==> src/rtl/ula_seq_pkg.sv <==
// Shared types and constants for the nibble-serial ALU sequencer.
// Holds the FSM state encoding and the slice function codes the benches use.
package ula_seq_pkg;

    localparam int NIBBLE_W = 4;

    typedef enum logic [1:0] {
        IDLE = 2'd0,
        RUN  = 2'd1,
        DONE = 2'd2
    } seq_state_e;

    localparam logic MODE_ARITH = 1'b0;
    localparam logic MODE_LOGIC = 1'b1;

    // OP_XOR and OP_PASS_A are logic-mode codes (m=1); OP_XOR shares its code with OP_SUB.
    localparam logic [3:0] OP_ADD    = 4'b1001;
    localparam logic [3:0] OP_SUB    = 4'b0110;
    localparam logic [3:0] OP_XOR    = 4'b0110;
    localparam logic [3:0] OP_PASS_A = 4'b1111;

endpackage

==> src/rtl/ula_seq_if.sv <==
// Request, response and slice-side signals of the nibble sequencer, bundled
// with views for the sequencer, its requester/consumer and the ALU slice.
interface ula_seq_if
    import ula_seq_pkg::*;
#(
    parameter int NIBBLES = 4
);
    localparam int WIDTH = NIBBLE_W * NIBBLES;

    logic             req_valid;
    logic             req_ready;
    logic [WIDTH-1:0] req_a;
    logic [WIDTH-1:0] req_b;
    logic [3:0]       req_s;
    logic             req_m;
    logic             req_cin;

    logic             resp_valid;
    logic             resp_ready;
    logic [WIDTH-1:0] resp_f;
    logic             resp_cout;
    logic             resp_eq;
    logic             resp_zero;

    logic [3:0]       slc_a;
    logic [3:0]       slc_b;
    logic [3:0]       slc_s;
    logic             slc_m;
    logic             slc_cin;
    logic [3:0]       slc_f;
    logic [3:0]       slc_cout;
    logic             slc_eq;

    modport slave (
        input  req_valid, req_a, req_b, req_s, req_m, req_cin,
        output req_ready,
        output resp_valid, resp_f, resp_cout, resp_eq, resp_zero,
        input  resp_ready,
        output slc_a, slc_b, slc_s, slc_m, slc_cin,
        input  slc_f, slc_cout, slc_eq
    );

    modport master (
        output req_valid, req_a, req_b, req_s, req_m, req_cin,
        input  req_ready,
        input  resp_valid, resp_f, resp_cout, resp_eq, resp_zero,
        output resp_ready
    );

    modport slice (
        input  slc_a, slc_b, slc_s, slc_m, slc_cin,
        output slc_f, slc_cout, slc_eq
    );

endinterface

==> src/rtl/ula_seq_slice.sv <==
// Behavioural 4-bit 74181-style ALU slice with active-high carry.
// Subtract (s=0110, m=0) computes A-B-cin and reports the borrow on cout[0].
module ula_seq_slice
    import ula_seq_pkg::*;
(
    input  logic [3:0] a,
    input  logic [3:0] b,
    input  logic [3:0] s,
    input  logic       m,
    input  logic       cin,
    output logic [3:0] f,
    output logic [3:0] cout,
    output logic       eq
);

    logic [3:0] p;
    logic [3:0] q;
    logic [4:0] sum;

    // NOTE: every combinational output gets a default first, so no path can infer a latch.
    always_comb begin
        p    = '0;
        q    = '0;
        sum  = '0;
        f    = '0;
        cout = '0;
        eq   = (a == b);
        if (m == MODE_LOGIC) begin
            case (s)
                4'b0000: f = ~a;
                4'b0001: f = ~(a | b);
                4'b0010: f = ~a & b;
                4'b0011: f = 4'h0;
                4'b0100: f = ~(a & b);
                4'b0101: f = ~b;
                4'b0110: f = a ^ b;
                4'b0111: f = a & ~b;
                4'b1000: f = ~a | b;
                4'b1001: f = ~(a ^ b);
                4'b1010: f = b;
                4'b1011: f = a & b;
                4'b1100: f = 4'hF;
                4'b1101: f = a | ~b;
                4'b1110: f = a | b;
                default: f = a;
            endcase
        end else if (s == OP_SUB) begin
            sum  = {1'b0, a} - {1'b0, b} - {4'b0, cin};
            f    = sum[3:0];
            cout = {3'b0, sum[4]};
        end else begin
            // Remaining arithmetic codes follow the 74181 form F = P plus Q plus carry.
            case (s)
                4'b0000: begin p = a;      q = 4'h0;   end
                4'b0001: begin p = a | b;  q = 4'h0;   end
                4'b0010: begin p = a | ~b; q = 4'h0;   end
                4'b0011: begin p = 4'h0;   q = 4'hF;   end
                4'b0100: begin p = a;      q = a & ~b; end
                4'b0101: begin p = a | b;  q = a & ~b; end
                4'b0111: begin p = a & ~b; q = 4'hF;   end
                4'b1000: begin p = a;      q = a & b;  end
                4'b1001: begin p = a;      q = b;      end
                4'b1010: begin p = a | ~b; q = a & b;  end
                4'b1011: begin p = a & b;  q = 4'hF;   end
                4'b1100: begin p = a;      q = a;      end
                4'b1101: begin p = a | b;  q = a;      end
                4'b1110: begin p = a | ~b; q = a;      end
                default: begin p = a;      q = 4'hF;   end
            endcase
            sum  = {1'b0, p} + {1'b0, q} + {4'b0, cin};
            f    = sum[3:0];
            cout = {3'b0, sum[4]};
        end
    end

endmodule

==> src/rtl/ula_seq_top.sv <==
// Pairs the nibble sequencer with its 4-bit ALU slice behind plain
// request/response ports.
module ula_seq_top
    import ula_seq_pkg::*;
#(
    parameter int NIBBLES = 4
)
(
    input  logic                         clk,
    input  logic                         rst,
    input  logic                         req_valid,
    output logic                         req_ready,
    input  logic [NIBBLE_W*NIBBLES-1:0]  req_a,
    input  logic [NIBBLE_W*NIBBLES-1:0]  req_b,
    input  logic [3:0]                   req_s,
    input  logic                         req_m,
    input  logic                         req_cin,
    output logic                         resp_valid,
    input  logic                         resp_ready,
    output logic [NIBBLE_W*NIBBLES-1:0]  resp_f,
    output logic                         resp_cout,
    output logic                         resp_eq,
    output logic                         resp_zero,
    output logic                         busy
);

    ula_seq_if #(.NIBBLES(NIBBLES)) bus ();

    assign bus.req_valid  = req_valid;
    assign bus.req_a      = req_a;
    assign bus.req_b      = req_b;
    assign bus.req_s      = req_s;
    assign bus.req_m      = req_m;
    assign bus.req_cin    = req_cin;
    assign bus.resp_ready = resp_ready;
    assign req_ready      = bus.req_ready;
    assign resp_valid     = bus.resp_valid;
    assign resp_f         = bus.resp_f;
    assign resp_cout      = bus.resp_cout;
    assign resp_eq        = bus.resp_eq;
    assign resp_zero      = bus.resp_zero;

    ula_nibble_sequencer #(.NIBBLES(NIBBLES)) u_seq (
        .clk  (clk),
        .rst  (rst),
        .bus  (bus),
        .busy (busy)
    );

    ula_seq_slice u_slice (
        .a    (bus.slc_a),
        .b    (bus.slc_b),
        .s    (bus.slc_s),
        .m    (bus.slc_m),
        .cin  (bus.slc_cin),
        .f    (bus.slc_f),
        .cout (bus.slc_cout),
        .eq   (bus.slc_eq)
    );

endmodule

==> src/rtl/ula_nibble_sequencer.sv <==
// Runs a WIDTH-bit ALU operation through one external 4-bit slice, one nibble
// per cycle LSB first, chaining the slice carry between nibbles.
module ula_nibble_sequencer
    import ula_seq_pkg::*;
#(
    parameter int NIBBLES = 4
)
(
    input  logic     clk,
    input  logic     rst,
    ula_seq_if.slave bus,
    output logic     busy
);

    localparam int WIDTH = NIBBLE_W * NIBBLES;
    localparam int IDX_W = $clog2(NIBBLES);
    localparam logic [IDX_W-1:0] LAST_IDX = IDX_W'(NIBBLES - 1);

    seq_state_e       state_q, state_d;
    logic [IDX_W-1:0] idx_q,   idx_d;
    logic             cry_q,   cry_d;
    logic             eq_q,    eq_d;
    logic [WIDTH-1:0] a_q,     a_d;
    logic [WIDTH-1:0] b_q,     b_d;
    logic [3:0]       s_q,     s_d;
    logic             m_q,     m_d;
    logic [WIDTH-1:0] res_q,   res_d;

    logic [IDX_W+1:0] nib_lsb;
    logic             unused_cout_hi;

    assign nib_lsb        = {idx_q, 2'b00};
    assign unused_cout_hi = ^bus.slc_cout[3:1];

    // NOTE: sequential state uses non-blocking assignments only; reset is synchronous, so it lives inside the clocked branch.
    always_ff @(posedge clk) begin
        if (rst) begin
            state_q <= IDLE;
            idx_q   <= '0;
            cry_q   <= 1'b0;
            eq_q    <= 1'b0;
            a_q     <= '0;
            b_q     <= '0;
            s_q     <= '0;
            m_q     <= 1'b0;
            res_q   <= '0;
        end else begin
            state_q <= state_d;
            idx_q   <= idx_d;
            cry_q   <= cry_d;
            eq_q    <= eq_d;
            a_q     <= a_d;
            b_q     <= b_d;
            s_q     <= s_d;
            m_q     <= m_d;
            res_q   <= res_d;
        end
    end

    always_comb begin
        state_d = state_q;
        idx_d   = idx_q;
        cry_d   = cry_q;
        eq_d    = eq_q;
        a_d     = a_q;
        b_d     = b_q;
        s_d     = s_q;
        m_d     = m_q;
        res_d   = res_q;
        case (state_q)
            IDLE: begin
                if (bus.req_valid) begin
                    a_d     = bus.req_a;
                    b_d     = bus.req_b;
                    s_d     = bus.req_s;
                    m_d     = bus.req_m;
                    cry_d   = bus.req_cin;
                    idx_d   = '0;
                    eq_d    = 1'b1;
                    state_d = RUN;
                end
            end
            RUN: begin
                res_d[nib_lsb +: NIBBLE_W] = bus.slc_f;
                cry_d = bus.slc_cout[0];
                eq_d  = eq_q & bus.slc_eq;
                if (idx_q == LAST_IDX) begin
                    state_d = DONE;
                end else begin
                    idx_d = idx_q + 1'b1;
                end
            end
            DONE: begin
                if (bus.resp_ready) begin
                    state_d = IDLE;
                end
            end
            default: state_d = IDLE;
        endcase
    end

    // The slice only sees operands while a nibble is in flight.
    always_comb begin
        bus.req_ready  = (state_q == IDLE);
        bus.resp_valid = (state_q == DONE);
        busy           = (state_q == RUN) || (state_q == DONE);
        bus.slc_a      = '0;
        bus.slc_b      = '0;
        bus.slc_s      = '0;
        bus.slc_m      = 1'b0;
        bus.slc_cin    = 1'b0;
        if (state_q == RUN) begin
            bus.slc_a   = a_q[nib_lsb +: NIBBLE_W];
            bus.slc_b   = b_q[nib_lsb +: NIBBLE_W];
            bus.slc_s   = s_q;
            bus.slc_m   = m_q;
            bus.slc_cin = cry_q;
        end
    end

    assign bus.resp_f    = res_q;
    assign bus.resp_cout = cry_q;
    assign bus.resp_eq   = eq_q;
    assign bus.resp_zero = (res_q == '0);

endmodule

==> config.mk <==
export PLATFORM = ihp-sg13g2
export DESIGN_NAME = ula_seq_top
export DESIGN_NICKNAME = d
export VERILOG_FILES = /design/src/rtl/ula_seq_pkg.sv /design/src/rtl/ula_seq_if.sv /design/src/rtl/ula_seq_slice.sv /design/src/rtl/ula_seq_top.sv /design/src/rtl/ula_nibble_sequencer.sv
export SDC_FILE = /design/constraint.sdc
export NUM_CORES = 1
export LEC_CHECK = 0
export ABC_CLOCK_PERIOD_IN_PS = 1700
export BUFFER_PORTS_ARGS = -buffer_cell sg13g2_buf_4
export CAP_MARGIN = 20
export CORE_MARGIN = 17
export CORE_UTILIZATION = 45
export CTS_BUF_LIST = sg13g2_buf_4
export DETAILED_ROUTE_END_ITERATION = 6
export PLACE_DENSITY = 0.66
export SLEW_MARGIN = 10
export SYNTH_ARGS = -nofsm -noshare
export SYNTH_HDL_FRONTEND = slang
export SYNTH_SLANG_ARGS = --single-unit
==> constraint.sdc <==
create_clock -name clk -period 1.7 [get_ports clk]
set_clock_uncertainty 0.1 [all_clocks]
set_input_delay 0.085 -clock clk [delete_from_list [all_inputs] [get_ports clk]]
set_output_delay 0.085 -clock clk [all_outputs]
set_load 0.01 [all_outputs]
-- Yosys cells after proc, flatten, opt, wreduce, memory -nomap -nowiden
Index checks and enable logic that the tools add are counted.
- bits in registers: 59
- input bits: 42
- output and inout port bits: 22
- logic and storage cells: 97
- add/subtract/negate cells: 6
- equality and inequality tests: 22
- shift operators: 4
- mux-type cells: 28
- bitwise operators: 13
- reduce and logical (&&, ||, !) cells: 15
- operators by type and width (operator ; count):
    $pmux 4 s15 ; 1
    $pmux 4 s5 ; 2
    $mux 4 ; 9
    $shiftx 16x5->4 ; 2
    $eq 4x4->1 const B ; 7
    $not 4->4 ; 5
    $bwmux 16 ; 1
    $eq 4x3->1 const B ; 4
    $logic_not 16->1 ; 1
    $shift 4x6->16 const A ; 1
    $shiftx 4x6->16 ; 1
    $and 4x4->4 ; 3
    $or 4x4->4 ; 3
    $reduce_or 3->1 ; 4
    $mux 2 ; 5
    $eq 4x2->1 const B ; 2
    $mux 1 ; 6
    $neg 4->6 ; 1
    $pmux 2 s3 ; 1
    $reduce_and 3->1 ; 2
    $add 4x4->5 ; 1
    $add 5x1->5 ; 1
    $sub 4x4->5 ; 1
    $sub 5x1->5 ; 1
    other kinds (17) ; 23

-- Logic depth before layout (Yosys ltp)
Gate-level depths: netlist of the first run.
- depth in word-level cells: 13
- gate-level depth with buffers: 12
- depth with buffers taken out: 9

-- Modules after synthesis
Synthesis of the first run repeated with hierarchy kept, for this count alone.
- cell total of the unflattened synthesis: 469
- area total of the unflattened synthesis: 7206.5 µm²
- by module, submodules not included (module ; times used ; cells each ; area an instance (µm²) ; sequential area each (µm²)):
    ula_nibble_sequencer ; 1 ; 310 ; 5604.7 ; 2890.3
    ula_seq_slice ; 1 ; 159 ; 1601.8 ; 0.0

-- Least setup slack after synthesis of the first run
OpenSTA, ideal clock, no wires.
- kind: register to register
- start: register u_seq.idx_q[0]
- end: register u_seq.res_q[10] (netlist: u_seq.bus.resp_f[10])
- setup time: 0.138 ns
- arrival time: 1.549 ns
- required time: 1.462 ns
- setup slack: -0.088 ns
- cell stages (with the launch flop): 12
- clock period less this slack: 1.788 ns
- path through: dfrbpq_1 -> buf_16 -> buf_16 -> mux4_1 -> buf_8 -> inv_4 -> mux2_1 -> a221oi_1 -> xor2_1 -> xnor2_1 -> or2_1 -> a221oi_1
- cells in the longest elaborated chain, start to end: 13
- elaborated cells between the ends (all ways): 33
- those cells by class: add/sub: 5; shift: 4; mux: 12; bitwise: 12
- RTL lines (element ; line ; text):
    start: declaration ; ula_nibble_sequencer.sv:20 ; logic [IDX_W-1:0] idx_q, idx_d;
    start signal: assignment ; ula_nibble_sequencer.sv:49 ; idx_q <= idx_d;
    $shiftx 16x5->4 ; ula_nibble_sequencer.sv:114 ; bus.slc_b = b_q[nib_lsb +: NIBBLE_W];
    $mux 4 ; ula_nibble_sequencer.sv:112 ; if (state_q == RUN) begin
    $not 4->4 ; - ;
    $and 4x4->4 or $or 4x4->4 (tied branches) ; - ;
    $pmux 4 s5 ; ula_seq_slice.sv:53 ; case (s)
    $mux 4 ; ula_seq_slice.sv:47 ; end else if (s == OP_SUB) begin
    $mux 4 ; ula_seq_slice.sv:28 ; if (m == MODE_LOGIC) begin
    $add 4x4->5 ; ula_seq_slice.sv:70 ; sum = {1'b0, p} + {1'b0, q} + {4'b0, cin};
    $add 5x1->5 ; ula_seq_slice.sv:70 ;
    $mux 4 ; ula_seq_slice.sv:47 ;
    $mux 4 ; ula_seq_slice.sv:28 ;
    $shiftx 4x6->16 ; ula_nibble_sequencer.sv:84 ; res_d[nib_lsb +: NIBBLE_W] = bus.slc_f;
    $bwmux 16 (*) ; ula_nibble_sequencer.sv:84 ;
    end signal: assignment ; ula_nibble_sequencer.sv:56 ; res_q <= res_d;
    end: declaration ; ula_nibble_sequencer.sv:27 ; logic [WIDTH-1:0] res_q, res_d;
Mark *: on every way between the ends. The rest lies on a longest branch, timed or not. The select of a mux whose other input is x is not followed.
A chain may end at the register's enable or synchronous reset.

-- Worst setup path after layout of the first run
- start: register u_seq.idx_q[0]
- end: register u_seq.res_q[6] (netlist: u_seq.bus.resp_f[6])
Same word-level chain as after synthesis.

==> metrics.md, run 1 <==
| Metric | Value |
|---|---|
| Synth top area share | `0.369` |
| Routed wire per std cell | `22.3 µm` |
| Vias in the first global route | `5051` |
| Critical path required time | `1.73 ns` |
| Startpoint types | `register` |
| Final hold violation count | `0` |
| Rows | `34` |
| Proportion of layout cells with a drive suffix above 1 | `0.174` |
| Metal2 wire length | `10200 µm` |
| Peak supply drop | `4.76 mV` |
| Cells on worst reg2reg path | `11` |
| Initial antenna violation count | `0` |
| Sequential element share of the synthesized area | `0.369` |
| H-tree levels | `4` |
| Highest routed layer | `Metal5` |
| Diode count | `0` |
| TritonCTS Sinks | `59` |
| Yosys warns | `1` |
| Drt pass-1 iters | `5` |
| Routed vias | `4923` |
| WHS Endpoint | `u_seq.bus.resp_f[2]` |
| R2r endpoint | `u_seq.bus.resp_f[6]` |
| Num CTS Buffers | `17` |
| Max-fanout violation count | `1` |
| Max Cap Viol | `0` |
| Pwr Density | `313 nW/µm²` |
| Least-Margin Pin Slew | `0.274 ns` |
| Metal4 wire len | `1210 µm` |
| Critical-path top delay cell | `dfrbpq_2` |
| CTS tree | `done` |
| Boundary Pins | `64` |
| Yosys top cell by area | `dfrbpq_1` |
| Area grow syn2layout | `43.0%` |
| Fin crit period | `1.94 ns` |
| Metal3 WL | `8170 µm` |
| Class of the worst hold path | `primary input to register` |
| TAP cells | `0` |
| Post-Syn Area | `7840 µm²` |
| GP Congestion | `0.522` |
| Final net count | `908` |
| Pins Over Slew Limit | `0` |
| CP top delay family | `compound AO/OA/AOI/OAI gates` |
| DRC errors left | `0` |
| Root Buffer | `buf_4` |
| Hold Startpoint | `rst` |
| DR iter-0 viols | `301` |
| Synth area leaders | `dfrbpq_1 37%, nand2_1 9.6%, a21oi_1 7.9%` |
| Setup violators final | `18` |
| Leakage | `424 nW` |
| Hpwl dp | `15300 µm` |
| GRT Total Usage | `0.0981` |
| Synth Instances | `557` |
| Fmax | `0.514 GHz` |
| CP bufs+invs | `2` |
| Yosys reg bits | `59` |
| Synth Area per Inst | `14.1 µm²` |
| Crit path cell chain | `buf_8 -> mux4_1 -> buf_8 -> o21ai_1 -> nand3_1 -> a21oi_2 -> a22oi_1 -> a21o_1 -> xnor2_1 -> or2_1 -> a221oi_1` |
| Delay of the slowest cell on the worst path | `0.28 ns` |
| Total core area | `16900 µm²` |
| Final non-filler cell total | `879` |
| Setup tns final | `-3.35 ns` |
| Maximum fanout along the worst path | `7` |
| Via density | `5.60` |
| Arrival @ worst endpoint | `1.97 ns` |
| Die width | `166 µm` |
| Pin count of the biggest net entering global routing | `17` |
| Initial Utilization | `0.464` |
| RSZ-0062 raised after global routing | `true` |
| CP dominant cell by count | `buf_8` |
| Port-buffer cells | `63` |
| Final wirelength | `19600 µm` |
| Worst slew margin relative to its limit | `0.891` |
| Worst r2r src | `u_seq.idx_q[0]` |
| Die Ht | `166 µm` |
| Final WS setup | `-0.245 ns` |
| Violated checks | `fanout limit, setup timing` |
| Worst-Skew Late Latency | `0.28 ns` |
| Hold slack | `0.0170 ns` |
| Global-route wire length before repair | `31800 µm` |
| WHS Path Cells | `3` |
| Crit Path Class | `register to register` |
| Clock Tree Buf Depth | `2` |
| Reg-to-reg slack, setup | `-0.24 ns` |
| Final Cycle Share | `1.14` |
| Final Util | `0.663` |
| Clock slew at reported path FFs | `0.04 ns` |
| Placed cell count | `788` |
| Layout fillers | `895` |
| Grt ovf | `0` |
| Die ar. | `27600 µm²` |
| Post-synthesis cell type count | `37` |
| Critical path capture point type | `register` |
| Status | `complete, but fails checks` |
| DRT antenna net count | `0` |
==> tightest hold or removal path: stages <==
cell,delay (ns)
buf_4,0.08
a21o_1,0.11
a221oi_1,0.09
==> logic make-up (layout without fill, tap and decap cells) <==
group,Yosys count,after routing,synth area share
xor gates and xnor gates,11,11,0.0204
muxes,17,17,0.0622
buffers and inverters,61,325,0.0817
AOI/OAI and AO/OA,145,145,0.181
and+or+nand+nor,263,263,0.285
DFF,59,59,0.369
other,1,59,0.000925
==> flip-flops by register name, indices dropped and copies added, names as in the netlist, 2 cells and up <==
signal and cells:
u_seq.idx_q 2, u_seq.a_q 16, u_seq.s_q 4, u_seq.bus.resp_f 16
u_seq.b_q 16, u_seq.state_q 2
==> layout make-up <==
class,count,area [µm²],area share
timing repair buffer,283,3120,0.278
clock inverter,15,81.6,0.00728
multi-input combinational,436,4360,0.389
tie,59,428,0.0382
clock buffer,17,247,0.0220
inverter,10,79.8,0.00712
sequential,59,2890,0.258
==> synthesized netlist by cell type, drive strengths merged <==
library cell	instances
nand2b	19
nand2	105
o21ai	46
mux4	9
nand3	24
and4	2
nand4	11
a221oi	10
nor3	11
mux2	8
a21oi	70
nor2b	19
a22oi	16
xnor2	4
buf	51
inv	10
or2	5
nor4	8
and2	15
a21o	3
xor2	7
nor2	39
dfrbpq	59
nand3b	3
or3	2
tiehi	1
==> power breakdown <==
part | internal (mW) | switching [mW] | total [mW]
Sequential | 1.96 | 0.0383 | 1.99
Clock | 0.390 | 0.389 | 0.779
Combinational | 0.381 | 0.352 | 0.734
Total | 2.73 | 0.780 | 3.51
==> layer usage <==
metal | GRT usage | vias up
Metal5 | 0 | -
Metal4 | 0.00230 | 5
Metal3 | 0.143 | 187
Metal2 | 0.262 | 2164
Metal1 | - | 2567
==> cells in the final DEF (no fill, tap or decap), types with 9 or more instances in the layout <==
cell	netlist	layout
buf_1	24	133
nand2_1	104	102
buf_4	11	86
a21oi_1	68	65
tiehi	1	59
dfrbpq_1	59	57
o21ai_1	46	46
dlygate4sd3_1	0	42
nor2_1	39	35
buf_2	12	31
nand3_1	24	24
inv_1	9	23
nand2b_1	18	17
a22oi_1	16	16
nor2b_1	15	15
and2_1	15	13
nand4_1	11	11
a221oi_1	10	10
mux4_1	9	9
==> per-stage QoR <==
| stage | total power, mW | cell area [µm²] | worst slack [ns] |
|---|---|---|---|
| 2_1_floorplan | 2.39 | 8270 | -0.0589 |
| 3_3_place_gp | 2.62 | 9880 | -0.222 |
| 3_5_place_dp | 2.63 | 9880 | -0.270 |
| 4_1_cts | 3.49 | 11100 | -0.212 |
| 5_1_grt | 3.66 | 11200 | -0.369 |
| 6_report | 3.51 | 11200 | -0.245 |
==> how the worst max path moves through the flow <==
stage                                       to  cells after the start  slack (ns)      startpoint
after floorplan            u_seq.bus.resp_f[6]                     11       -0.06  u_seq.idx_q[0]
after global placement    u_seq.bus.resp_f[12]                     10       -0.22  u_seq.idx_q[0]
after detailed placement  u_seq.bus.resp_f[14]                      9       -0.27  u_seq.idx_q[0]
after CTS                 u_seq.bus.resp_f[12]                     11       -0.21  u_seq.idx_q[0]
after global routing      u_seq.bus.resp_f[12]                     13       -0.37  u_seq.idx_q[0]
final                      u_seq.bus.resp_f[6]                     11       -0.24  u_seq.idx_q[0]
==> timing repair <==
action,in CTS,in global routing
hold buffers,42,0
setup buffers,14,8
hold endpoints to repair,41,0
pin swaps,19,18
resized for setup,9,26
endpoints found under the setup margin,18,19
No activity file was read; power rests on OpenSTA's default activity.
==> run 2, diff against run 1 <==
--- a/config.mk
+++ b/config.mk
@@ -13,7 +13,9 @@
 export CTS_BUF_LIST = sg13g2_buf_4
 export DETAILED_ROUTE_END_ITERATION = 6
 export PLACE_DENSITY = 0.66
+export SKIP_LAST_GASP = 1
 export SLEW_MARGIN = 10
 export SYNTH_ARGS = -nofsm -noshare
 export SYNTH_HDL_FRONTEND = slang
+export SYNTH_HIERARCHICAL = 1
 export SYNTH_SLANG_ARGS = --single-unit
==> run 2 against run 1 <==
Effect of this change: wire length down 10%; first-iteration DRC count down 14%; die area down 6.8%; area after synthesis down 8.5%; global-route usage down 0.37 points; combinational power down 21%; maximum frequency down 4.8%; synthesized cell count down 17%; the run still ends with fanout limit, setup timing unresolved; power down 6.6%.
==> metrics.md, run 2 <==
| Metric | Value |
|---|---|
| DRT antenna net count | `0` |
| Leakage | `361 nW` |
| Final WS setup | `-0.344 ns` |
| Pins Over Slew Limit | `0` |
| Port-buffer cells | `63` |
| Global-route wire length before repair | `28500 µm` |
| Metal4 wire len | `723 µm` |
| Metal2 wire length | `9820 µm` |
| Worst-Skew Late Latency | `0.28 ns` |
| Grt ovf | `0` |
| Pwr Total | `3.28 mW` |
| CTS tree | `done` |
| Boundary Pins | `64` |
| Post-Syn Area | `7180 µm²` |
| Max Cap Viol | `0` |
| Class of the worst hold path | `primary input to register` |
| Critical path required time | `1.76 ns` |
| Total core area | `15200 µm²` |
| Clock slew at reported path FFs | `0.04 ns` |
| Status | `complete, but fails checks` |
| Worst slew margin relative to its limit | `0.900` |
| Proportion of layout cells with a drive suffix above 1 | `0.201` |
| Final wirelength | `17600 µm` |
| Num CTS Buffers | `17` |
| Peak supply drop | `14.6 mV` |
| RSZ-0062 raised after global routing | `true` |
| Setup violators final | `18` |
| Synth Instances | `465` |
| Final hold violation count | `0` |
| Violated checks | `fanout limit, setup timing` |
| GRT Total Usage | `0.0943` |
| Routed wire per std cell | `22.4 µm` |
| Rows | `32` |
| Maximum fanout along the worst path | `5` |
| Fin crit period | `2.04 ns` |
| Routed vias | `4469` |
| Arrival @ worst endpoint | `2.10 ns` |
| DR iter-0 viols | `260` |
| Most frequent cells in the layout | `142 x buf_1, 81 x buf_4, 61 x o21ai_1` |
| Die Ht | `160 µm` |
| Final net count | `824` |
| H-tree levels | `4` |
| Metal3 WL | `7010 µm` |
| Diode count | `0` |
| Die width | `160 µm` |
| Pwr Density | `311 nW/µm²` |
| Area grow syn2layout | `46.9%` |
| Initial Utilization | `0.472` |
| Least-Margin Pin Slew | `0.250 ns` |
| GP Congestion | `0.513` |
| Clock Tree Buf Depth | `2` |
| Synth Area per Inst | `15.4 µm²` |
| Setup tns final | `-5.24 ns` |
| Startpoint types | `register` |
| TritonCTS Sinks | `59` |
| Hold slack | `0.0236 ns` |
| Drt pass-1 iters | `4` |
| Highest routed layer | `Metal5` |
| Root Buffer | `buf_4` |
| Pin count of the biggest net entering global routing | `17` |
| DRC errors left | `0` |
| Crit Path Class | `register to register` |
| Layout fillers | `772` |
| Critical path capture point type | `register` |
| Final Cycle Share | `1.20` |
| Fmax | `0.489 GHz` |
| Die ar. | `25700 µm²` |
| Via density | `5.69` |
| Hpwl dp | `12900 µm` |
| Commonest non-fill, non-tap cell in the layout | `buf_1` |
| TAP cells | `0` |
| Yosys warns | `5` |
| Max-fanout violation count | `1` |
| Initial antenna violation count | `0` |
| Vias in the first global route | `4508` |
| Final Util | `0.693` |
==> run 2: cell count changes in the layout (fill, tap and decap cells not counted), moves of 6 or more <==
cell      delta
buf_1        +9
o21ai_1     +15
a221oi_1     -6
nand2_1     -87
nor2_1      -19
a21o_1       +6
and2_2      +10
nand3_1     +26
xor2_1       -7
inv_1        -7
a22oi_1      -8
buf_2        -7
==> run 2: where the power goes <==
part           switching [mW]  total [mW]  internal (mW)
clock network           0.349       0.721          0.371
logic                   0.260       0.579          0.319
registers              0.0247        1.98           1.95
total                   0.634        3.28           2.64
==> run 2: repair_timing <==
item	4_1_cts	5_1_grt
endpoints found under the hold margin	41	0
gates resized for setup	29	21
hold buffers	40	0
setup buffers	28	5
pin swaps	14	18
endpoints found under the setup margin	18	21
==> run 2: worst paths after layout <==
kind	end	depth (start not counted)	slack, ns	startpoint
worst max-delay path	u_seq/bus.resp_f[3]	14	-0.34	u_seq/idx_q[0]
worst min-delay path	u_seq/bus.resp_cout	3	0.02	req_cin
worst max register to register	u_seq/bus.resp_f[3]	14	-0.34	u_seq/idx_q[0]
worst min register to register	u_seq/s_q[0]	2	0.21	u_seq/s_q[0]
==> run 2: per-layer routing <==
metal / vias to the layer above / track usage
Metal5: - / 0
Metal2: 2021 / 0.257
Metal4: 2 / 0.00158
Metal3: 140 / 0.134
Metal1: 2306 / -
==> run 2: area by class of cell <==
cell class / instances / area (µm²) / share of cell area
flip-flops and latches: 59 / 2900 / 0.275
clock buffers: 17 / 247 / 0.0234
multi-input cells: 351 / 3790 / 0.360
repair buffers: 280 / 3070 / 0.291
clock inverters: 5 / 27.2 / 0.00258
inverters: 14 / 85.3 / 0.00809
tie cells: 59 / 428 / 0.0406
==> run 2: worst max-delay path, stage by stage, from the launching register on <==
cell      delay (ns)
dfrbpq_2        0.22
buf_8           0.10
mux4_1          0.22
and2_2          0.13
nand2b_1        0.08
nand4_1         0.17
buf_2           0.13
a21oi_2         0.09
or4_1           0.11
buf_1           0.07
nand4_1         0.14
a21oi_2         0.09
nor3_2          0.06
nor2b_2         0.09
mux2_1          0.11
==> run 2: per-stage QoR <==
step	cells	area, µm²	setup slack (ns)
3_5_place_dp	693	9180	-0.377
5_1_grt	785	10500	-0.504
3_3_place_gp	693	9180	-0.300
2_1_floorplan	523	7690	-0.184
6_report	785	10500	-0.344
4_1_cts	783	10400	-0.288
==> run 3, diff against run 2 <==
--- a/config.mk
+++ b/config.mk
@@ -13,6 +13,7 @@
 export CTS_BUF_LIST = sg13g2_buf_4
 export DETAILED_ROUTE_END_ITERATION = 6
 export PLACE_DENSITY = 0.66
+export RECOVER_POWER = 100
 export SKIP_LAST_GASP = 1
 export SLEW_MARGIN = 10
 export SYNTH_ARGS = -nofsm -noshare
==> run 3 against run 2 <==
Effect of this change: the run still ends with fanout limit, setup timing unresolved; critical path depth decreased by 1; sequential share of layout area increased by 0.12 points; core utilization decreased by 0.33 points; global-route usage unchanged; non-clock buffer count unchanged.
==> metrics.md, run 3 (same netlist as run 2, synthesis figures left out) <==
| Metric | Value |
|---|---|
| Status | `complete, but fails checks` |
| Violated checks | `fanout limit, setup timing` |
| DRC errors left | `0` |
| Via density | `5.71` |
| Sw frac | `0.194` |
| Area grow syn2layout | `46.2%` |
| Layout fillers | `778` |
| Global-route wire length before repair | `28500 µm` |
| Critical path required time | `1.76 ns` |
| CTS tree | `done` |
| Fmax | `0.486 GHz` |
| Worst slew margin relative to its limit | `0.854` |
| Final wirelength | `17600 µm` |
| GP Congestion | `0.513` |
| Pins Over Slew Limit | `0` |
| Clock Tree Buf Depth | `2` |
| Storage cell area | `2890 µm²` |
| Worst setup startpoint | `u_seq/state_q[0]` |
| Final Util | `0.690` |
| Worst r2r src | `u_seq/state_q[0]` |
| Setup tns final | `-5.39 ns` |
| Clock slew at reported path FFs | `0.04 ns` |
| Pwr Density | `312 nW/µm²` |
| Arrival @ worst endpoint | `2.12 ns` |
| Cells on worst reg2reg path | `13` |
| Maximum fanout along the worst path | `7` |
| Setup violators final | `18` |
| TritonCTS Sinks | `59` |
| GRT Total Usage | `0.0943` |
| Final Cycle Share | `1.21` |
| Diode count | `0` |
| TAP cells | `0` |
| Crit Path Class | `register to register` |
| Num CTS Buffers | `17` |
| Max Cap Viol | `0` |
| DRT antenna net count | `0` |
| Logic pwr share | `0.175` |
| Metal3 WL | `7030 µm` |
| Fin crit period | `2.06 ns` |
| Int Power | `2.64 mW` |
| R2r endpoint | `u_seq/bus.resp_f[2]` |
| Final net count | `824` |
| Reg-to-reg slack, setup | `-0.36 ns` |
| Max-fanout violation count | `1` |
| Rows | `32` |
| Metal4 wire len | `753 µm` |
| Final hold violation count | `0` |
| Total core area | `15200 µm²` |
| Routed wire per std cell | `22.4 µm` |
| Final WS setup | `-0.358 ns` |
| Vias in the first global route | `4508` |
| Drt pass-1 iters | `5` |
| Worst-Skew Late Latency | `0.28 ns` |
| Startpoint types | `register` |
| Grt ovf | `0` |
| Proportion of layout cells with a drive suffix above 1 | `0.172` |
| H-tree levels | `4` |
| Boundary Pins | `64` |
| Commonest non-fill, non-tap cell in the layout | `buf_1` |
| Final instance area | `10500 µm²` |
| Pin count of the biggest net entering global routing | `17` |
| Clock Power Share | `0.221` |
| Die width | `160 µm` |
| Leakage | `360 nW` |
| Metal2 wire length | `9800 µm` |
| Pwr Total | `3.27 mW` |
| Class of the worst hold path | `primary input to register` |
| Initial antenna violation count | `0` |
| Critical path capture point type | `register` |
| Routed vias | `4482` |
| Initial Utilization | `0.472` |
| Root Buffer | `buf_4` |
| Peak supply drop | `14.7 mV` |
| Die Ht | `160 µm` |
| Crit path to | `u_seq/bus.resp_f[2]` |
| Register share of total power | `0.604` |
| Hpwl dp | `12900 µm` |
| Footprint of the multi-input gates | `3790 µm²` |
| Least-Margin Pin Slew | `0.365 ns` |
| Die ar. | `25700 µm²` |
| Placed Area | `9180 µm²` |
| Most frequent cells in the layout | `149 x buf_1, 61 x buf_4, 61 x o21ai_1` |
| DR iter-0 viols | `258` |
| RSZ-0062 raised after global routing | `true` |
| Port-buffer cells | `63` |
| Net Sw Power | `634 µW` |
-- run 3: cell count changes in the layout (fill, tap and decap cells not counted), sizes merged --
cell and delta:
buf -14, dlygate4sd2 +14
-- run 3: what timing repair did --
| item | 4_1_cts | 5_1_grt |
|---|---|---|
| pin swaps | 14 | 18 |
| resized for setup | 29 | 21 |
| endpoints found under the hold margin | 41 | 0 |
| setup endpoints to repair | 18 | 21 |
| setup buffers | 28 | 5 |
| hold buffers | 40 | 0 |
-- run 3: metrics by stage --
step	worst slack (ns)	hold WS (ns)	instances
final	-0.358	0.0240	785
after global routing	-0.504	0.0148	785
after CTS	-0.288	0.000135	783
after detailed placement	-0.377	0.143	693
after global placement	-0.300	0.145	693
after floorplan	-0.184	0.0943	523
-- run 3: routing by layer --
metal,GRT usage,part of all wire
Metal2,0.257,0.56
Metal5,0,0
Metal3,0.134,0.40
Metal4,0.00158,0.043
-- run 3: worst min path at each step --
stage,from,endpoint,cells after the start
after floorplan,req_a[10],u_seq/a_q[10],2
after global placement,rst,u_seq/state_q[1],2
after detailed placement,rst,u_seq/state_q[1],2
after CTS,req_cin,u_seq/bus.resp_cout,3
after global routing,req_cin,u_seq/bus.resp_cout,3
final,req_cin,u_seq/bus.resp_cout,3
-- run 3: power by group through the flow --
stage                     Combinational (mW)  Clock, mW  Sequential (mW)
after floorplan                        0.305          0             1.99
after global placement                 0.450          0             2.00
after detailed placement               0.458          0             2.00
after CTS                              0.550      0.749             1.98
after global routing                   0.623      0.809             1.98
final                                  0.573      0.722             1.98
-- run 3: layout make-up --
cell class,count,share of cell area
clock buffers,17,0.0235
clock inverters,5,0.00259
inverters,14,0.00813
multi-input cells,351,0.361
flip-flops and latches,59,0.276
tie cells,59,0.0408
repair buffers,280,0.288
-- run 3: critical path, stage by stage, from the launching register on --
cell	delay, ns
dfrbpq_1	0.19
nor2b_2	0.13
buf_1	0.10
buf_2	0.10
and2_2	0.15
nor2b_1	0.11
a221oi_1	0.11
and2_1	0.11
a22oi_1	0.17
nand3b_1	0.20
nand3_1	0.07
and4_1	0.19
nor2b_2	0.13
mux2_1	0.10
